### src/rtl/keypad_pkg.sv
// Shared types and constants for the 4-column x 3-row keypad scanner.
// Column index 0..3 maps to strobes B, G, F, D; row index 0..2 maps to C, A, E.
package keypad_pkg;

    typedef enum logic [1:0] {
        ST_SCAN     = 2'd0,
        ST_DEBOUNCE = 2'd1,
        ST_HOLD     = 2'd2
    } state_t;

    localparam logic [3:0] KEY_NONE = 4'd13;
    localparam logic [3:0] KEY_STAR = 4'd10;
    localparam logic [3:0] KEY_HASH = 4'd11;

    // One-hot column strobes, packed as {D, F, G, B}
    localparam logic [3:0] COL_B = 4'b0001;
    localparam logic [3:0] COL_G = 4'b0010;
    localparam logic [3:0] COL_F = 4'b0100;
    localparam logic [3:0] COL_D = 4'b1000;

    function automatic logic [3:0] key_code(input logic [1:0] col, input logic [1:0] row);
        logic [3:0] code;
        if (col == 2'd3) begin
            case (row)
                2'd0:    code = KEY_STAR;
                2'd1:    code = 4'd0;
                default: code = KEY_HASH;
            endcase
        end else begin
            code = ({2'b00, col} * 4'd3) + {2'b00, row} + 4'd1;
        end
        return code;
    endfunction

    function automatic logic [3:0] col_onehot(input logic [1:0] col);
        logic [3:0] strobe;
        case (col)
            2'd0:    strobe = COL_B;
            2'd1:    strobe = COL_G;
            2'd2:    strobe = COL_F;
            default: strobe = COL_D;
        endcase
        return strobe;
    endfunction

endpackage

### src/rtl/keypad_row_sync.sv
// Two-flop synchronizer for the three asynchronous row inputs.
module keypad_row_sync (
    input  logic       clk,
    input  logic       rst,
    input  logic [2:0] raw,
    output logic [2:0] sync
);

    logic [2:0] meta;

    always_ff @(posedge clk) begin
        if (rst) begin
            meta <= 3'b000;
            sync <= 3'b000;
        end else begin
            meta <= raw;
            sync <= meta;
        end
    end

endmodule

### src/rtl/keypad_scan_ctrl.sv
// Timed, debounced keypad scan sequencer with a valid/ack key event port.
// Optional auto-repeat while a key is held: define KEYPAD_AUTOREPEAT_EN.
//
// Handshake: KEY_VALID rises with KEY_DATA when a key is reported and stays
// high until KEY_ACK is seen high on a rising edge; KEY_VALID then drops on
// the next cycle. A report in the same cycle as KEY_ACK replaces the event.
module keypad_scan_ctrl
    import keypad_pkg::*;
#(
    parameter int DWELL_CYCLES   = 50000,
    parameter int DEBOUNCE_SCANS = 4,
    parameter int REPEAT_SCANS   = 250
) (
    input  logic       CLK,
    input  logic       RST,
    input  logic       C,
    input  logic       A,
    input  logic       E,
    output logic       B,
    output logic       G,
    output logic       F,
    output logic       D,
    output logic       KEY_VALID,
    output logic [3:0] KEY_DATA,
    input  logic       KEY_ACK,
    output logic       OVERRUN,
    output state_t     scan_state
);

    localparam int DW = $clog2(DWELL_CYCLES);
    localparam int MW = $clog2(DEBOUNCE_SCANS + 1);

    state_t          state, state_next;
    logic [DW-1:0]   dwell_cnt, dwell_next;
    logic [1:0]      col, col_next;
    logic [3:0]      cand, cand_next;
    logic [MW-1:0]   match_cnt, match_next, match_inc;
    logic [MW-1:0]   rel_cnt, rel_next, rel_inc;
    logic [2:0]      rows;
    logic            sample;
    logic [3:0]      sample_code;
    logic            report;
    logic [3:0]      report_code;

`ifdef KEYPAD_AUTOREPEAT_EN
    localparam int RW = $clog2(REPEAT_SCANS + 1);
    logic [RW-1:0]   rep_cnt, rep_next, rep_inc;
`endif

    keypad_row_sync u_row_sync (
        .clk  (CLK),
        .rst  (RST),
        .raw  ({E, A, C}),
        .sync (rows)
    );

    assign sample = (dwell_cnt == DW'(DWELL_CYCLES - 1));
    assign {D, F, G, B} = col_onehot(col);
    assign scan_state = state;

    always_comb begin
        sample_code = KEY_NONE;
        if (rows[0])      sample_code = key_code(col, 2'd0);
        else if (rows[1]) sample_code = key_code(col, 2'd1);
        else if (rows[2]) sample_code = key_code(col, 2'd2);
    end

    // Saturating increments: counters stop at the parameter value.
    assign match_inc = (match_cnt == MW'(DEBOUNCE_SCANS)) ? match_cnt : match_cnt + MW'(1);
    assign rel_inc   = (rel_cnt == MW'(DEBOUNCE_SCANS)) ? rel_cnt : rel_cnt + MW'(1);
`ifdef KEYPAD_AUTOREPEAT_EN
    assign rep_inc   = (rep_cnt == RW'(REPEAT_SCANS)) ? rep_cnt : rep_cnt + RW'(1);
`endif

    always_comb begin
        state_next  = state;
        col_next    = col;
        cand_next   = cand;
        match_next  = match_cnt;
        rel_next    = rel_cnt;
        report      = 1'b0;
        report_code = cand;
        dwell_next  = sample ? '0 : dwell_cnt + DW'(1);
`ifdef KEYPAD_AUTOREPEAT_EN
        rep_next    = (state == ST_HOLD) ? rep_cnt : '0;
`endif
        if (sample) begin
            case (state)
                ST_SCAN: begin
                    if (sample_code != KEY_NONE) begin
                        cand_next  = sample_code;
                        match_next = MW'(1);
                        rel_next   = '0;
                        if (MW'(DEBOUNCE_SCANS) == MW'(1)) begin
                            report      = 1'b1;
                            report_code = sample_code;
                            state_next  = ST_HOLD;
                        end else begin
                            state_next = ST_DEBOUNCE;
                        end
                    end else begin
                        col_next = col + 2'd1;
                    end
                end
                ST_DEBOUNCE: begin
                    if (sample_code == cand) begin
                        match_next = match_inc;
                        if (match_inc == MW'(DEBOUNCE_SCANS)) begin
                            report     = 1'b1;
                            state_next = ST_HOLD;
                            rel_next   = '0;
                        end
                    end else begin
                        state_next = ST_SCAN;
                        col_next   = col + 2'd1;
                        match_next = '0;
                    end
                end
                ST_HOLD: begin
                    if (sample_code == KEY_NONE) begin
                        rel_next = rel_inc;
`ifdef KEYPAD_AUTOREPEAT_EN
                        rep_next = '0;
`endif
                        if (rel_inc == MW'(DEBOUNCE_SCANS)) begin
                            state_next = ST_SCAN;
                            col_next   = col + 2'd1;
                            rel_next   = '0;
                            match_next = '0;
                        end
                    end else begin
                        rel_next = '0;
`ifdef KEYPAD_AUTOREPEAT_EN
                        if (rep_inc == RW'(REPEAT_SCANS)) begin
                            report   = 1'b1;
                            rep_next = '0;
                        end else begin
                            rep_next = rep_inc;
                        end
`endif
                    end
                end
                default: state_next = ST_SCAN;
            endcase
        end
    end

    always_ff @(posedge CLK) begin
        if (RST) begin
            state     <= ST_SCAN;
            dwell_cnt <= '0;
            col       <= 2'd0;
            cand      <= KEY_NONE;
            match_cnt <= '0;
            rel_cnt   <= '0;
`ifdef KEYPAD_AUTOREPEAT_EN
            rep_cnt   <= '0;
`endif
            KEY_VALID <= 1'b0;
            KEY_DATA  <= KEY_NONE;
            OVERRUN   <= 1'b0;
        end else begin
            state     <= state_next;
            dwell_cnt <= dwell_next;
            col       <= col_next;
            cand      <= cand_next;
            match_cnt <= match_next;
            rel_cnt   <= rel_next;
`ifdef KEYPAD_AUTOREPEAT_EN
            rep_cnt   <= rep_next;
`endif
            // A report beats a simultaneous ack; an unacked event is kept.
            if (report) begin
                if (!KEY_VALID) begin
                    KEY_VALID <= 1'b1;
                    KEY_DATA  <= report_code;
                end else if (KEY_ACK) begin
                    KEY_DATA  <= report_code;
                end else begin
                    OVERRUN   <= 1'b1;
                end
            end else if (KEY_VALID && KEY_ACK) begin
                KEY_VALID <= 1'b0;
                OVERRUN   <= 1'b0;
            end
        end
    end

endmodule
### config.mk
export PLATFORM = asap7
export DESIGN_NAME = keypad_scan_ctrl
export DESIGN_NICKNAME = d
export VERILOG_FILES = /design/src/rtl/keypad_pkg.sv /design/src/rtl/keypad_row_sync.sv /design/src/rtl/keypad_scan_ctrl.sv
export SDC_FILE = /design/constraint.sdc
export NUM_CORES = 1
export LEC_CHECK = 0
export BUFFER_PORTS_ARGS = -buffer_cell BUFx2_ASAP7_75t_R
export CAP_MARGIN = 10
export CORE_ASPECT_RATIO = 1.25
export CORE_UTILIZATION = 45
export CORNER = BC
export CTS_BUF_LIST = BUFx8_ASAP7_75t_R
export DETAILED_ROUTE_END_ITERATION = 8
export PLACE_DENSITY = 0.63
export SLEW_MARGIN = 0
export SYNTH_ARGS = -nofsm -noshare
export SYNTH_HDL_FRONTEND = slang
export SYNTH_SLANG_ARGS = --single-unit
### constraint.sdc
# times in ps, capacitances in fF
create_clock -name CLK -period 565 [get_ports CLK]
set_clock_uncertainty 15 [all_clocks]
set_input_delay 113 -clock CLK [delete_from_list [all_inputs] [get_ports CLK]]
set_output_delay 113 -clock CLK [all_outputs]
set_load 0.5 [all_outputs]
* Word-level counts from Yosys, hierarchy flattened
Cells that the tools add are included.
** Storage, ports and cells
- Register bits after elaboration :: 42
- Input bits :: 6
- Output and inout bits :: 12
- Word-level logic and storage cells :: 99
** Cells by class
- Add/subtract/negate cells :: 8
- Multiply operators :: 1
- Equality and inequality tests :: 24
- Mux-type cells :: 42
- Reduce and logical (&&, ||, !) cells :: 13
** Operators by type and width (count)
- 2-to-1 mux 3 bit :: 11
- 2-to-1 mux 4 bit :: 8
- 2-to-1 mux 2 bit :: 9
- inequality test 2 bit, second input constant :: 9
- case mux 3 bit (3 select lines) :: 2
- adder 16 x 1 -> 16 bit, second input constant :: 1
- equality test 16 bit, second input constant :: 1
- AND reduction 5 bit :: 3
- adder 4 x 1 -> 4 bit, second input constant :: 3
- equality test 3 bit, second input constant :: 4
- case mux 2 bit (3 select lines) :: 2
- case mux 4 bit (3 select lines) :: 1
- 2-to-1 mux 1 bit :: 9
- adder 3 x 1 -> 3 bit, second input constant :: 2
- equality test 2 bit, second input constant :: 3
- AND reduction 3 bit :: 2
- AND reduction 6 bit :: 1
- adder 4 x 2 -> 4 bit, second input constant :: 1
- equality test 2 x 1 -> 1 bit, second input constant :: 2
- equality test 4 bit :: 1
- equality test 4 bit, second input constant :: 1
- logical NOT 2 bit :: 2
- multiplier 2 x 2 -> 4 bit, second input constant :: 1
- inequality test 4 bit, second input constant :: 1
- other kinds (8) :: 8

* Longest topological paths before layout
Gate-level depths: netlist (run 1).
- Depth in word-level cells :: 13
- Depth in mapped cells :: 9
- Gate-level depth less buffers :: 7

* Modules after synthesis
From an unflattened synthesis (run 1), not the netlist that was laid out.
** Unflattened totals
- Cell total of the unflattened synthesis :: 292
- Area, all modules :: 36.800 sq um
** By module, submodules not included
- keypad_scan_ctrl :: instances 1, cells each 276, area an instance 34.146 sq um, sequential area each 10.498 sq um
- keypad_row_sync :: instances 1, cells each 16, area an instance 2.654 sq um, sequential area each 1.750 sq um

* Worst setup path before layout (run 1)
No wires, ideal clock.
- Path type :: register to register
- Start point :: register dwell_cnt[0]
- End point :: register dwell_cnt[14]
- Library setup time :: 15.0 ps
- Arrival :: 256.0 ps
- Required time :: 535.0 ps
- Slack :: 279.0 ps
- Cell stages (with the launch flop) :: 8
- Buffers on the path :: 0
- Period minus slack after synthesis :: 286.0 ps
- Cell sequence :: DFFHQNx1 OR4x2 OR5x1 OR4x2 OR2x6 OR3x2 XOR2x2 AND2x2
** Between the ends
- Word-level cells in the longest chain between the ends :: 2
- Elaborated cells between the ends (all ways) :: 3
- Classes of those cells :: 1 x add/sub; 1 x eq/ne; 1 x reduce/logical
** Ends and longest elaborated chain
- from (decl) :: RTL line keypad_scan_ctrl.sv:34 : logic [DW-1:0] dwell_cnt, dwell_next;
- from (signal assigned) :: RTL line keypad_scan_ctrl.sv:164 : dwell_cnt <= dwell_next;
- branches (longest 2 deep; another with adder 16 x 1 -> 16 bit)
Parallel ways; which one is timed is not known.
A chain may end at the register's enable or synchronous reset.

* Final worst setup path (run 1)
Same ends and word-level chain as after synthesis.

==> flow_summary.html, run 1 <==
<table>
<tr><th>Metric</th><th>Value</th></tr>
<tr><th colspan="2">CTS</th></tr>
<tr><td>Buffers from clock root to sink, at most</td><td>2</td></tr>
<tr><td>Gates resized, CTS repair</td><td>0</td></tr>
<tr><td>CTS clk-pin slew, worst paths</td><td>around 12 ps</td></tr>
<tr><td>Clock root buffer</td><td>BUFx8_ASAP7_75t_R</td></tr>
<tr><td>Hold-fix buffers, CTS</td><td>0</td></tr>
<tr><td>Setup Fix Bufs, Post-CTS</td><td>0</td></tr>
<tr><td>Total number of H-tree levels</td><td>2</td></tr>
<tr><td>CTS tree</td><td>done</td></tr>
<tr><td>Insertion delay of the later-clocked pin in the worst-skew pair</td><td>between 30 and 40 ps</td></tr>
<tr><td>Number of clock sinks</td><td>between 40 and 50</td></tr>
<tr><td>TritonCTS buffer count</td><td>5</td></tr>
<tr><th colspan="2">Global routing</th></tr>
<tr><td>Number of global-route vias before repair</td><td>around 2100</td></tr>
<tr><td>Routing usage on M3</td><td>around 13%</td></tr>
<tr><td>Maximum number of pins on one net before global-route repair</td><td>20</td></tr>
<tr><td>M2 Track Usage GR</td><td>approximately 13%</td></tr>
<tr><td>Gr ovfl total</td><td>0</td></tr>
<tr><td>M4 global-route usage</td><td>under 10%</td></tr>
<tr><td>GRT Total Usage</td><td>5.979%</td></tr>
<tr><td>Most used routing layer in global routing</td><td>M2</td></tr>
<tr><td>Global-route wire length before repair</td><td>roughly 870 µm</td></tr>
<tr><th colspan="2">Worst hold path</th></tr>
<tr><td>Worst hold path type</td><td>reg2reg</td></tr>
<tr><th colspan="2">Critical path</th></tr>
<tr><td>CP Buf/Inv Count</td><td>0</td></tr>
<tr><td>Crit-path max cell delay</td><td>roughly 48 ps</td></tr>
<tr><td>Cells along the critical path</td><td>OR4x2 -&gt; OR5x1 -&gt; OR4x2 -&gt; OR2x6 -&gt; OR3x2 -&gt; XOR2x2 -&gt; AND2x2</td></tr>
<tr><td>Largest delay contributor family on the critical path</td><td>simple AND/OR/NAND/NOR gates</td></tr>
<tr><td>Worst path slowest cell</td><td>DFFHQNx1_ASAP7_75t_R</td></tr>
<tr><td>Critical path data arrival time</td><td>304 ps</td></tr>
<tr><td>Type of the worst setup path</td><td>reg2reg</td></tr>
<tr><td>CP Capture Type</td><td>flip-flop</td></tr>
<tr><td>Max FO, Critical Path</td><td>7</td></tr>
<tr><td>Critical Path Source Type</td><td>flip-flop</td></tr>
<tr><td>Worst path most repeated cell</td><td>OR4x2_ASAP7_75t_R</td></tr>
<tr><td>WP data required</td><td>~580 ps</td></tr>
<tr><th colspan="2">Timing</th></tr>
<tr><td>Setup tns final</td><td>0 ps</td></tr>
<tr><td>Worst hold slack</td><td>approximately 18 ps</td></tr>
<tr><td>Remaining max-slew budget at the tightest pin</td><td>roughly two thirds</td></tr>
<tr><td>Unrepaired setup endpoints after global routing</td><td>false</td></tr>
<tr><td>Transition at the pin with the smallest max-transition slack</td><td>approximately 110 ps</td></tr>
<tr><td>Period Utilization, post-route</td><td>51.09%</td></tr>
<tr><td>Final setup slack of the worst path</td><td>~280 ps</td></tr>
<tr><td>Crit path time final</td><td>288.7 ps</td></tr>
<tr><td>Final hold viol count</td><td>0</td></tr>
<tr><td>Highest clock rate</td><td>3464 MHz</td></tr>
<tr><td>Final setup violation count</td><td>0</td></tr>
<tr><td>Count of final max-slew check failures</td><td>0</td></tr>
<tr><th colspan="2">Pwr</th></tr>
<tr><td>Sequential power share</td><td>a little over half</td></tr>
<tr><td>Standby leakage power</td><td>approximately 0.023 µW</td></tr>
<tr><td>Highest ir drop seen on vdd</td><td>1.784 mV</td></tr>
<tr><td>Clock network fraction of design power</td><td>40.5%</td></tr>
<tr><td>Internal power component</td><td>around 170 µW</td></tr>
<tr><td>PwrDens</td><td>between 5000 and 6000 mW/mm²</td></tr>
<tr><td>Net switching power figure</td><td>about 46 µW</td></tr>
<tr><td>Power share of the combinational group</td><td>under 10%</td></tr>
<tr><td>Switching power share of the total</td><td>between 20% and 30%</td></tr>
<tr><th colspan="2">Placement</th></tr>
<tr><td>Number of placed cells counting well taps</td><td>between 300 and 400</td></tr>
<tr><td>Post-detailed-placement half-perimeter wirelength</td><td>386.9 µm</td></tr>
<tr><td>Worst slack at placement</td><td>263.4 ps</td></tr>
<tr><td>Routability congestion estimate from global placement</td><td>approximately 0.53</td></tr>
<tr><td>Port Buffers</td><td>17</td></tr>
<tr><th colspan="2">Die</th></tr>
<tr><td>Horizontal extent of the die</td><td>roughly 9.7 µm</td></tr>
<tr><td>Number of I/O pins</td><td>18</td></tr>
<tr><td>Number of placement rows</td><td>35</td></tr>
<tr><td>Placeable core area</td><td>~70 µm²</td></tr>
<tr><td>Total die area</td><td>~110 µm²</td></tr>
<tr><td>Height of the die</td><td>around 12 µm</td></tr>
<tr><td>Effective utilization at floorplan</td><td>a little under half</td></tr>
<tr><th colspan="2">Final layout</th></tr>
<tr><td>Number of cells in the finished layout apart from fillers</td><td>between 300 and 400</td></tr>
<tr><td>Top library cells by usage in the layout, fill and taps aside</td><td>DFFHQNx1_ASAP7_75t_R, NAND2x1_ASAP7_75t_R, INVx1_ASAP7_75t_R</td></tr>
<tr><td>Final #Nets</td><td>279</td></tr>
<tr><td>Fraction of final layout cells with drive strength greater than 1</td><td>between 20 and 30%</td></tr>
<tr><td>Synth-to-layout area growth</td><td>10.74%</td></tr>
<tr><td>Total inserted antenna cells</td><td>0</td></tr>
<tr><td>Most common library cell in the layout ignoring fill and taps</td><td>DFFHQNx1_ASAP7_75t_R</td></tr>
<tr><th colspan="2">Synth</th></tr>
<tr><td>Part of the Yosys area used for sequential elements</td><td>between 30% and 40%</td></tr>
<tr><td>Post-synthesis cell area</td><td>32.98 µm²</td></tr>
<tr><td>Avg Synthesized Cell Area</td><td>0.1268 µm²</td></tr>
<tr><td>Net Count, Synth</td><td>about 270</td></tr>
<tr><td>Count of warnings emitted by yosys</td><td>1</td></tr>
<tr><td>Number of unique standard cell types used by synthesis</td><td>36</td></tr>
<tr><td>Number of instances in the synthesized netlist</td><td>260</td></tr>
<tr><td>FF+latch count, synth</td><td>42</td></tr>
<tr><th colspan="2">Route</th></tr>
<tr><td>Post-DR wirelength/cell</td><td>roughly 1.5 µm</td></tr>
<tr><td>Post-detailed-routing wire length</td><td>between 500 and 600 µm</td></tr>
<tr><td>Routed length on M2</td><td>between 200 and 250 µm</td></tr>
<tr><td>Vias per cell</td><td>6.417</td></tr>
<tr><td>First-pass iteration count of the detailed router</td><td>3</td></tr>
<tr><td>Violation count after the first detailed-route iteration</td><td>41</td></tr>
<tr><td>Via count</td><td>approximately 2200</td></tr>
<tr><td>Post-route antenna net violation count</td><td>0</td></tr>
<tr><td>Sum of M3 wire segment lengths after detailed routing</td><td>~260 µm</td></tr>
<tr><td>Total DRC errors in the routed layout</td><td>0</td></tr>
<tr><td>M4 wire len</td><td>about 25 µm</td></tr>
<tr><th colspan="2">Job</th></tr>
<tr><td>Number of max-cap violations</td><td>0</td></tr>
<tr><th colspan="2">Outcome</th></tr>
<tr><td>Outcome</td><td>finished clean</td></tr>
</table>
cells in the mapped netlist:
master,instances,area share [%]
OA211x2_ASAP7_75t_R,4,1.4
XOR2x2_ASAP7_75t_R,4,1.9
DFFHQNx1_ASAP7_75t_R,42,37
OR5x1_ASAP7_75t_R,5,1.8
NAND3x1_ASAP7_75t_R,1,0.49
OR3x2_ASAP7_75t_R,1,0.31
AO31x2_ASAP7_75t_R,1,0.71
NAND2x1_ASAP7_75t_R,27,7.2
NOR2x1_ASAP7_75t_R,7,1.9
BUFx4f_ASAP7_75t_R,1,0.35
AND3x2_ASAP7_75t_R,1,0.31
NOR3x1_ASAP7_75t_R,2,0.97
XNOR2x2_ASAP7_75t_R,4,1.9
AOI22x1_ASAP7_75t_R,2,0.88
OA21x2_ASAP7_75t_R,9,2.8
OAI21x1_ASAP7_75t_R,9,3.2
AND3x1_ASAP7_75t_R,20,5.3
AND4x1_ASAP7_75t_R,4,1.2
OR4x1_ASAP7_75t_R,7,2.2
AOI21x1_ASAP7_75t_R,8,2.8
AO32x1_ASAP7_75t_R,1,0.35
OR2x6_ASAP7_75t_R,1,0.53
OR4x2_ASAP7_75t_R,5,1.8
AO221x1_ASAP7_75t_R,4,1.8
INVx1_ASAP7_75t_R,24,3.2
BUFx3_ASAP7_75t_R,1,0.27
OR2x2_ASAP7_75t_R,9,2.4
BUFx2_ASAP7_75t_R,9,2.0
AO22x1_ASAP7_75t_R,1,0.40
AND2x2_ASAP7_75t_R,13,3.4
OR3x4_ASAP7_75t_R,1,0.40
OR3x1_ASAP7_75t_R,17,4.5
INVx2_ASAP7_75t_R,1,0.18
AOI211x1_ASAP7_75t_R,1,0.53
OR2x4_ASAP7_75t_R,1,0.35
AO21x1_ASAP7_75t_R,12,3.2
stage by stage:
step	instance area, µm²	total power [µW]	utilization (%)
5_1_grt	36.52	218.9	50.76
4_1_cts	36.52	215.2	50.76
3_5_place_dp	35.40	130.9	49.20
2_1_floorplan	32.98	129.6	-
6_report	36.52	213.8	50.76
3_3_place_gp	35.40	130.8	49.20
routing by layer:
layer	vias to the layer above	part of all wire, %
M6	0	0
M2	1188	41
M3	66	51
M5	0	2.9
M1	929	-
M7	-	0
M4	18	4.9
worst paths after layout:
kind,start,endpoint,slack (ps),cells after the start
hold / removal,u_row_sync.meta[1],u_row_sync.sync[1],18,1
setup / recovery,dwell_cnt[0],dwell_cnt[14],276,7
setup reg to reg,dwell_cnt[0],dwell_cnt[14],276,7
hold reg to reg,u_row_sync.meta[1],u_row_sync.sync[1],18,1
state kept, by name, indices dropped and copies added (netlist names):
name	cells
match_cnt	3
u_row_sync.meta	3
KEY_VALID	1
dwell_cnt	16
u_row_sync.sync	3
KEY_DATA	4
scan_state	2
OVERRUN	1
rel_cnt	3
col	2
cand	4
final cells by class:
cell class	count	area [µm²]
well taps	70	2.041
flip-flops and latches	42	12.25
repair buffers	17	1.239
fillers	369	35.43
multi-input cells	182	18.76
clock inverters	1	0.07290
clock buffers	6	1.050
inverters	25	1.108
kinds of logic after synthesis:
group                  Yosys count  synth area share [%]
XOR/XNOR                         8                 3.890
buffers and inverters           36                 5.968
AND/OR/NAND/NOR                122                 34.97
flip-flops                      42                 37.14
AO/OA/AOI/OAI                   52                 18.04
power by group through the flow:
stage	Clock [µW]	Sequential, µW	Combinational (µW)
floorplan	0	119	11.0
global placement	0	119	12.1
detailed placement	0	119	12.2
CTS	87.8	115	12.2
global route	90.9	115	12.8
finish	86.5	115	12.1
Power figures use the tool's default switching activity.
==> run 2: changes to the inputs <==
--- a/config.mk
+++ b/config.mk
@@ -5,6 +5,7 @@
 export SDC_FILE = /design/constraint.sdc
 export NUM_CORES = 1
 export LEC_CHECK = 0
+export ABC_AREA = 1
 export BUFFER_PORTS_ARGS = -buffer_cell BUFx2_ASAP7_75t_R
 export CAP_MARGIN = 10
 export CORE_ASPECT_RATIO = 1.25
==> constraint.sdc (replaced) <==
# times in ps, capacitances in fF
create_clock -name CLK -period 295 [get_ports CLK]
set_clock_uncertainty 15 [all_clocks]
set_input_delay 59 -clock CLK [delete_from_list [all_inputs] [get_ports CLK]]
set_output_delay 59 -clock CLK [all_outputs]
set_load 0.5 [all_outputs]
==> run 2 against run 1 <==
Effect of this change: final cell count rose by 17%; core utilization is essentially flat; cell area is 13% higher; register-to-register slack got worse by 240 ps; clock power rose by 85%.
==> flow_summary.html, run 2 <==
<table>
<tr><th>Metric</th><th>Value</th></tr>
<tr><th colspan="2">Timing</th></tr>
<tr><td>Setup tns final</td><td>0 ps</td></tr>
<tr><td>Highest clock rate</td><td>about 3800 MHz</td></tr>
<tr><td>Period Utilization, post-route</td><td>between 80% and 90%</td></tr>
<tr><td>Worst hold slack</td><td>17.89 ps</td></tr>
<tr><td>Remaining max-slew budget at the tightest pin</td><td>77.45%</td></tr>
<tr><td>Unrepaired setup endpoints after global routing</td><td>false</td></tr>
<tr><td>Final hold viol count</td><td>0</td></tr>
<tr><td>Crit path time final</td><td>261.2 ps</td></tr>
<tr><td>Count of final max-slew check failures</td><td>0</td></tr>
<tr><td>Transition at the pin with the smallest max-transition slack</td><td>roughly 70 ps</td></tr>
<tr><td>Final setup violation count</td><td>0</td></tr>
<tr><th colspan="2">Final layout</th></tr>
<tr><td>Count of fill cells added during filler insertion</td><td>470</td></tr>
<tr><td>Fraction of final layout cells with drive strength greater than 1</td><td>between 20% and 30%</td></tr>
<tr><td>Final #Nets</td><td>331</td></tr>
<tr><td>Largest registers in the final layout</td><td>dwell_cnt x16, KEY_DATA x4, cand x4</td></tr>
<tr><td>Most common library cell in the layout ignoring fill and taps</td><td>INVx1_ASAP7_75t_R</td></tr>
<tr><td>Synth-to-layout area growth</td><td>9.713%</td></tr>
<tr><td>Number of flip-flops in the largest register</td><td>16</td></tr>
<tr><td>Total inserted antenna cells</td><td>0</td></tr>
<tr><td>Register bank with the most flops</td><td>dwell_cnt</td></tr>
<tr><td>Top library cells by usage in the layout, fill and taps aside</td><td>INVx1_ASAP7_75t_R, DFFHQNx1_ASAP7_75t_R, NOR2x1_ASAP7_75t_R</td></tr>
<tr><td>Register cell area after layout</td><td>between 10 and 15 µm²</td></tr>
<tr><td>Area taken by multi-input logic gates</td><td>approximately 21 µm²</td></tr>
<tr><th colspan="2">CTS</th></tr>
<tr><td>Total number of H-tree levels</td><td>2</td></tr>
<tr><td>CTS tree</td><td>done</td></tr>
<tr><td>Gates resized, CTS repair</td><td>0</td></tr>
<tr><td>Number of clock sinks</td><td>42</td></tr>
<tr><td>Clock root buffer</td><td>BUFx8_ASAP7_75t_R</td></tr>
<tr><td>TritonCTS buffer count</td><td>5</td></tr>
<tr><td>Insertion delay of the later-clocked pin in the worst-skew pair</td><td>about 37 ps</td></tr>
<tr><td>Setup Fix Bufs, Post-CTS</td><td>0</td></tr>
<tr><td>Buffers from clock root to sink, at most</td><td>2</td></tr>
<tr><td>Hold-fix buffers, CTS</td><td>0</td></tr>
<tr><td>CTS clk-pin slew, worst paths</td><td>between 10 and 15 ps</td></tr>
<tr><th colspan="2">Synth</th></tr>
<tr><td>Commonest cells in the synthesized netlist</td><td>INVx1_ASAP7_75t_R, DFFHQNx1_ASAP7_75t_R, NOR2x1_ASAP7_75t_R</td></tr>
<tr><td>Count of warnings emitted by yosys</td><td>1</td></tr>
<tr><td>Most numerous cell in the Yosys netlist</td><td>INVx1_ASAP7_75t_R</td></tr>
<tr><td>Cells taking the most area after synthesis</td><td>DFFHQNx1_ASAP7_75t_R, AOI21x1_ASAP7_75t_R, OAI21x1_ASAP7_75t_R</td></tr>
<tr><td>Async set-or-reset flop fraction in the synthesized netlist</td><td>0%</td></tr>
<tr><td>Synth top area share</td><td>around 33%</td></tr>
<tr><td>Avg Synthesized Cell Area</td><td>approximately 0.12 µm²</td></tr>
<tr><td>Number of unique standard cell types used by synthesis</td><td>32</td></tr>
<tr><td>FF+latch count, synth</td><td>42</td></tr>
<tr><td>Number of instances in the synthesized netlist</td><td>305</td></tr>
<tr><td>Net Count, Synth</td><td>311</td></tr>
<tr><td>Most common flop cell mapped by yosys</td><td>DFFHQNx1_ASAP7_75t_R</td></tr>
<tr><td>Cell accounting for the most synthesized area</td><td>DFFHQNx1_ASAP7_75t_R</td></tr>
<tr><td>Part of the Yosys area used for sequential elements</td><td>between 30 and 40%</td></tr>
<tr><td>Post-synthesis cell area</td><td>around 38 µm²</td></tr>
<tr><th colspan="2">Critical path</th></tr>
<tr><td>Critical Path Source Type</td><td>flip-flop</td></tr>
<tr><td>Register-to-Register Path Depth</td><td>10</td></tr>
<tr><td>Critical path data arrival time</td><td>around 280 ps</td></tr>
<tr><td>Max FO, Critical Path</td><td>9</td></tr>
<tr><td>WP data required</td><td>between 300 and 400 ps</td></tr>
<tr><td>CP Capture Type</td><td>flip-flop</td></tr>
<tr><td>Type of the worst setup path</td><td>reg2reg</td></tr>
<tr><th colspan="2">Route</th></tr>
<tr><td>Post-detailed-routing wire length</td><td>565 µm</td></tr>
<tr><td>Post-route antenna net violation count</td><td>0</td></tr>
<tr><td>First-pass iteration count of the detailed router</td><td>2</td></tr>
<tr><td>Via count</td><td>between 2000 and 2500</td></tr>
<tr><td>Post-DR wirelength/cell</td><td>between 1 and 1.5 µm</td></tr>
<tr><td>Total DRC errors in the routed layout</td><td>0</td></tr>
<tr><td>Vias per cell</td><td>about 6</td></tr>
<tr><td>Violation count after the first detailed-route iteration</td><td>21</td></tr>
<tr><th colspan="2">Die</th></tr>
<tr><td>Placeable core area</td><td>just over 80 µm²</td></tr>
<tr><td>Effective utilization at floorplan</td><td>46.25%</td></tr>
<tr><td>Height of the die</td><td>around 12 µm</td></tr>
<tr><td>Total die area</td><td>about 120 µm²</td></tr>
<tr><td>Horizontal extent of the die</td><td>10.18 µm</td></tr>
<tr><td>Number of placement rows</td><td>37</td></tr>
<tr><td>Number of I/O pins</td><td>18</td></tr>
<tr><th colspan="2">Pwr</th></tr>
<tr><td>Standby leakage power</td><td>~0.026 µW</td></tr>
<tr><td>PwrDens</td><td>~9900 mW/mm²</td></tr>
<tr><td>Total design power</td><td>slightly above 400 µW</td></tr>
<tr><td>Highest ir drop seen on vdd</td><td>3.382 mV</td></tr>
<tr><th colspan="2">Global routing</th></tr>
<tr><td>Number of global-route vias before repair</td><td>~2300</td></tr>
<tr><td>Gr ovfl total</td><td>0</td></tr>
<tr><td>GRT Total Usage</td><td>about 6%</td></tr>
<tr><td>Maximum number of pins on one net before global-route repair</td><td>17</td></tr>
<tr><td>Global-route wire length before repair</td><td>around 980 µm</td></tr>
<tr><th colspan="2">Worst hold path</th></tr>
<tr><td>Worst hold path type</td><td>in2reg</td></tr>
<tr><td>Cells on Worst Hold Path</td><td>2</td></tr>
<tr><th colspan="2">Job</th></tr>
<tr><td>Number of max-cap violations</td><td>0</td></tr>
<tr><th colspan="2">Placement</th></tr>
<tr><td>Routability congestion estimate from global placement</td><td>0.5260</td></tr>
<tr><td>Port Buffers</td><td>17</td></tr>
<tr><td>Post-detailed-placement half-perimeter wirelength</td><td>~460 µm</td></tr>
<tr><th colspan="2">Outcome</th></tr>
<tr><td>Outcome</td><td>finished clean</td></tr>
</table>
==> run 2: cell count changes in the layout (fill, tap and decap cells not counted), moves of 5 or more <==
cell,previous run,this run
OAI21x1_ASAP7_75t_R,9,22
NAND3x1_ASAP7_75t_R,1,14
OR3x1_ASAP7_75t_R,17,0
BUFx3_ASAP7_75t_R,0,5
AOI21x1_ASAP7_75t_R,8,23
OR2x2_ASAP7_75t_R,9,0
NAND2x2_ASAP7_75t_R,0,5
NOR2x2_ASAP7_75t_R,0,5
NOR2x1_ASAP7_75t_R,7,29
OR4x2_ASAP7_75t_R,5,0
INVx1_ASAP7_75t_R,24,55
OR4x1_ASAP7_75t_R,7,0
==> run 2: worst paths after layout <==
check / startpoint / to / slack [ps]
setup reg to reg: col[1] / scan_state[0] / 34
setup / recovery: col[1] / scan_state[0] / 34
hold reg to reg: u_row_sync.meta[1] / u_row_sync.sync[1] / 18
hold / removal: C / u_row_sync.meta[0] / 18
==> run 2: cells by family after synthesis <==
logic type	share of synthesized area (%)
buffers and inverters	10.49
flip-flops	32.51
AND/OR/NAND/NOR	35.76
AO/OA/AOI/OAI	19.97
XOR/XNOR	1.277
==> run 2: area by class of cell <==
cell class	instances	share of cell area, %
clock buffer	5	2.116
clock inverter	3	0.4938
inverter	58	6.526
multi-input combinational	196	51.96
sequential	42	29.63
tap	74	5.220
timing repair buffer	22	4.056
==> run 2: routing by layer <==
layer  up-vias  part of all wire [%]  GRT usage, %  wire [µm]
M3          51                    54         13.52        304
M7           -                     0             0          0
M5           0                   2.7         1.645         15
M4          17                   4.1         1.711         23
M2        1265                    39         12.19        221
M1        1009                     -             -          -
M6           0                     0             0          0
==> run 2: per-stage QoR <==
step,util (%),instance area [µm²],cells,setup WS (ps)
2_1_floorplan,-,37.67,305,52.90
3_3_place_gp,49.42,40.26,392,32.11
3_5_place_dp,49.42,40.26,392,28.60
4_1_cts,50.74,41.33,400,33.75
5_1_grt,50.74,41.33,400,25.56
6_report,50.74,41.33,400,33.76
==> run 2: worst max-delay path, stage by stage, from the launching register on <==
cell,delay [ps]
DFFHQNx1_ASAP7_75t_R,53
BUFx3_ASAP7_75t_R,28
NAND2x1_ASAP7_75t_R,14
NAND2x1_ASAP7_75t_R,9
AOI21x1_ASAP7_75t_R,12
XOR2x2_ASAP7_75t_R,28
OAI21x1_ASAP7_75t_R,16
NOR3x2_ASAP7_75t_R,28
AOI21x1_ASAP7_75t_R,19
AND2x2_ASAP7_75t_R,23
NOR2x2_ASAP7_75t_R,7
==> run 2: report_power, final <==
group | leakage, µW | internal (µW) | total (µW) | switching, µW
Combinational | 0.0187 | 12.1 | 30.3 | 18.2
Clock | 0.000892 | 81.6 | 160 | 78.2
Sequential | 0.00665 | 217 | 220 | 2.72
==> run 3: changes to the inputs <==
--- a/config.mk
+++ b/config.mk
@@ -11,7 +11,7 @@
 export CORE_ASPECT_RATIO = 1.25
 export CORE_UTILIZATION = 45
 export CORNER = BC
-export CTS_BUF_LIST = BUFx8_ASAP7_75t_R
+export CTS_BUF_LIST = BUFx4_ASAP7_75t_R
 export DETAILED_ROUTE_END_ITERATION = 8
 export PLACE_DENSITY = 0.63
 export SLEW_MARGIN = 0
==> run 3 against run 2 <==
Effect of this change: sequential cell count stayed put; worst hold slack worse by 7.8 ps; largest cell class unchanged; clock power down 20%; setup slack got worse by 1.6 ps; combinational power about the same; wire length stayed put; final cell count is the same; register-to-register slack got worse by 2 ps; critical path depth did not move; fmax is 0.63% lower.
==> flow_summary.html, run 3 (same netlist as run 2, synthesis figures left out) <==
<table>
<tr><th>Metric</th><th>Value</th></tr>
<tr><th colspan="2">Critical path</th></tr>
<tr><td>Critical path data arrival time</td><td>~280 ps</td></tr>
<tr><td>Worst path slowest cell</td><td>DFFHQNx1_ASAP7_75t_R</td></tr>
<tr><td>Crit-path max cell delay</td><td>55 ps</td></tr>
<tr><td>CP Capture Type</td><td>flip-flop</td></tr>
<tr><td>Cells along the critical path</td><td>BUFx3 -&gt; NAND2x1 -&gt; NAND2x1 -&gt; AOI21x1 -&gt; XOR2x2 -&gt; OAI21x1 -&gt; NOR3x2 -&gt; AOI21x1 -&gt; AND2x2 -&gt; NOR2x2</td></tr>
<tr><td>Register-to-Register Path Depth</td><td>10</td></tr>
<tr><td>Largest delay contributor family on the critical path</td><td>simple AND/OR/NAND/NOR gates</td></tr>
<tr><td>WP data required</td><td>316 ps</td></tr>
<tr><td>CP Buf/Inv Count</td><td>1</td></tr>
<tr><td>Max FO, Critical Path</td><td>9</td></tr>
<tr><td>Number of logic stages on the critical path including buffering</td><td>10</td></tr>
<tr><td>Critical Path Source Type</td><td>flip-flop</td></tr>
<tr><td>Type of the worst setup path</td><td>reg2reg</td></tr>
<tr><th colspan="2">Placement</th></tr>
<tr><td>Post-detailed-placement half-perimeter wirelength</td><td>461.2 µm</td></tr>
<tr><td>Port Buffers</td><td>17</td></tr>
<tr><td>Routability congestion estimate from global placement</td><td>about 0.53</td></tr>
<tr><td>Number of placed cells counting well taps</td><td>between 300 and 400</td></tr>
<tr><td>Placement-stage cell area</td><td>slightly above 40 µm²</td></tr>
<tr><td>Worst slack at placement</td><td>about 29 ps</td></tr>
<tr><th colspan="2">CTS</th></tr>
<tr><td>Gates resized, CTS repair</td><td>0</td></tr>
<tr><td>CTS clk-pin slew, worst paths</td><td>around 20 ps</td></tr>
<tr><td>TritonCTS buffer count</td><td>5</td></tr>
<tr><td>CTS tree</td><td>done</td></tr>
<tr><td>Number of clock sinks</td><td>42</td></tr>
<tr><td>Insertion delay of the later-clocked pin in the worst-skew pair</td><td>43 ps</td></tr>
<tr><td>Total number of H-tree levels</td><td>2</td></tr>
<tr><td>Hold-fix buffers, CTS</td><td>0</td></tr>
<tr><td>Setup Fix Bufs, Post-CTS</td><td>0</td></tr>
<tr><td>Clock root buffer</td><td>BUFx4_ASAP7_75t_R</td></tr>
<tr><td>Buffers from clock root to sink, at most</td><td>2</td></tr>
<tr><th colspan="2">Die</th></tr>
<tr><td>Placeable core area</td><td>between 80 and 90 µm²</td></tr>
<tr><td>Effective utilization at floorplan</td><td>a little under half</td></tr>
<tr><td>Number of I/O pins</td><td>18</td></tr>
<tr><td>Number of placement rows</td><td>37</td></tr>
<tr><td>Height of the die</td><td>roughly 12 µm</td></tr>
<tr><td>Horizontal extent of the die</td><td>between 10 and 15 µm</td></tr>
<tr><td>Total die area</td><td>approximately 120 µm²</td></tr>
<tr><th colspan="2">Timing</th></tr>
<tr><td>Transition at the pin with the smallest max-transition slack</td><td>72.10 ps</td></tr>
<tr><td>Final setup violation count</td><td>0</td></tr>
<tr><td>Unrepaired setup endpoints after global routing</td><td>false</td></tr>
<tr><td>Highest clock rate</td><td>~3800 MHz</td></tr>
<tr><td>Remaining max-slew budget at the tightest pin</td><td>between 70% and 80%</td></tr>
<tr><td>Period Utilization, post-route</td><td>around nine tenths</td></tr>
<tr><td>Setup tns final</td><td>0 ps</td></tr>
<tr><td>Final hold viol count</td><td>0</td></tr>
<tr><td>Final setup slack of the worst path</td><td>between 30 and 40 ps</td></tr>
<tr><td>Crit path time final</td><td>262.9 ps</td></tr>
<tr><td>Count of final max-slew check failures</td><td>0</td></tr>
<tr><th colspan="2">Route</th></tr>
<tr><td>Post-route antenna net violation count</td><td>0</td></tr>
<tr><td>Via count</td><td>between 2000 and 2500</td></tr>
<tr><td>M4 wire len</td><td>roughly 24 µm</td></tr>
<tr><td>Violation count after the first detailed-route iteration</td><td>24</td></tr>
<tr><td>Post-DR wirelength/cell</td><td>between 1 and 1.5 µm</td></tr>
<tr><td>First-pass iteration count of the detailed router</td><td>2</td></tr>
<tr><td>Sum of M3 wire segment lengths after detailed routing</td><td>302 µm</td></tr>
<tr><td>Vias per cell</td><td>5.855</td></tr>
<tr><td>Total DRC errors in the routed layout</td><td>0</td></tr>
<tr><td>Routed length on M2</td><td>about 220 µm</td></tr>
<tr><td>Post-detailed-routing wire length</td><td>565 µm</td></tr>
<tr><td>Highest routed metal layer</td><td>M5</td></tr>
<tr><th colspan="2">Pwr</th></tr>
<tr><td>Power share of the combinational group</td><td>8.0%</td></tr>
<tr><td>Internal power component</td><td>about 280 µW</td></tr>
<tr><td>Switching power share of the total</td><td>around 26%</td></tr>
<tr><td>PwrDens</td><td>a little over 9000 mW/mm²</td></tr>
<tr><td>Highest ir drop seen on vdd</td><td>approximately 3.2 mV</td></tr>
<tr><td>Standby leakage power</td><td>around 0.026 µW</td></tr>
<tr><td>Clock network fraction of design power</td><td>roughly a third</td></tr>
<tr><td>Net switching power figure</td><td>96.43 µW</td></tr>
<tr><td>Sequential power share</td><td>between 50 and 60%</td></tr>
<tr><th colspan="2">Global routing</th></tr>
<tr><td>Global-route wire length before repair</td><td>approximately 1000 µm</td></tr>
<tr><td>GRT Total Usage</td><td>slightly above 6%</td></tr>
<tr><td>Maximum number of pins on one net before global-route repair</td><td>17</td></tr>
<tr><td>Number of global-route vias before repair</td><td>roughly 2300</td></tr>
<tr><td>Gr ovfl total</td><td>0</td></tr>
<tr><th colspan="2">Final layout</th></tr>
<tr><td>Top library cells by usage in the layout, fill and taps aside</td><td>INVx1_ASAP7_75t_R, DFFHQNx1_ASAP7_75t_R, NOR2x1_ASAP7_75t_R</td></tr>
<tr><td>Area taken by multi-input logic gates</td><td>about 21 µm²</td></tr>
<tr><td>Synth-to-layout area growth</td><td>8.900%</td></tr>
<tr><td>Final #Nets</td><td>about 330</td></tr>
<tr><td>Total inserted antenna cells</td><td>0</td></tr>
<tr><td>Count of fill cells added during filler insertion</td><td>470</td></tr>
<tr><td>Fraction of final layout cells with drive strength greater than 1</td><td>24.54%</td></tr>
<tr><td>Most common library cell in the layout ignoring fill and taps</td><td>INVx1_ASAP7_75t_R</td></tr>
<tr><td>Cell area after layout</td><td>41.03 µm²</td></tr>
<tr><td>Register bank with the most flops</td><td>dwell_cnt</td></tr>
<tr><td>End-of-flow core utilization</td><td>between 50% and 60%</td></tr>
<tr><td>Register cell area after layout</td><td>roughly 12 µm²</td></tr>
<tr><td>Number of flip-flops in the largest register</td><td>16</td></tr>
<tr><td>Largest registers in the final layout</td><td>dwell_cnt x16, KEY_DATA x4, cand x4</td></tr>
<tr><td>Number of cells in the finished layout apart from fillers</td><td>400</td></tr>
<tr><th colspan="2">Worst hold path</th></tr>
<tr><td>Cells on Worst Hold Path</td><td>2</td></tr>
<tr><td>Worst hold path type</td><td>in2reg</td></tr>
<tr><th colspan="2">Outcome</th></tr>
<tr><td>Outcome</td><td>finished clean</td></tr>
<tr><th colspan="2">Job</th></tr>
<tr><td>Number of max-cap violations</td><td>0</td></tr>
</table>
## run 3: changes by cell type in the layout (fill, tap and decap cells not counted), sizes merged
cell  delta
BUF      +1
INV      -1
## run 3: stage by stage
step           power, µW  hold WS (ps)
2_1_floorplan      254.2         17.84
3_3_place_gp       257.0         18.08
3_5_place_dp       257.2         18.37
4_1_cts            378.8         10.31
5_1_grt            385.6         9.366
6_report           376.7         10.11
## run 3: per-layer routing
metal | vias up | global-route usage [%]
M1 | 1009 | -
M2 | 1264 | 12.22
M3 | 51 | 13.52
M4 | 18 | 1.610
M5 | 0 | 1.847
M6 | 0 | 0
M7 | - | 0
## run 3: path summary, 6_finish.rpt
kind                           start                  to  slack [ps]
setup / recovery              col[1]       scan_state[0]          32
setup reg to reg              col[1]       scan_state[0]          32
hold / removal                     C  u_row_sync.meta[0]          10
hold reg to reg   u_row_sync.meta[1]  u_row_sync.sync[1]          18
## run 3: cell type report
class	instances	area share, %
clock buffer	6	1.493
timing repair buffer	22	4.087
multi-input combinational	196	52.35
sequential	42	29.85
inverter	58	6.574
tap	74	5.259
clock inverter	2	0.3909
## run 3: power groups by stage
stage	registers, µW	logic, µW	clock network (µW)
after floorplan	226	28.6	0
final	218	30.3	128
after detailed placement	227	30.5	0
after global routing	218	31.8	136
after global placement	227	30.4	0
after CTS	218	30.6	130
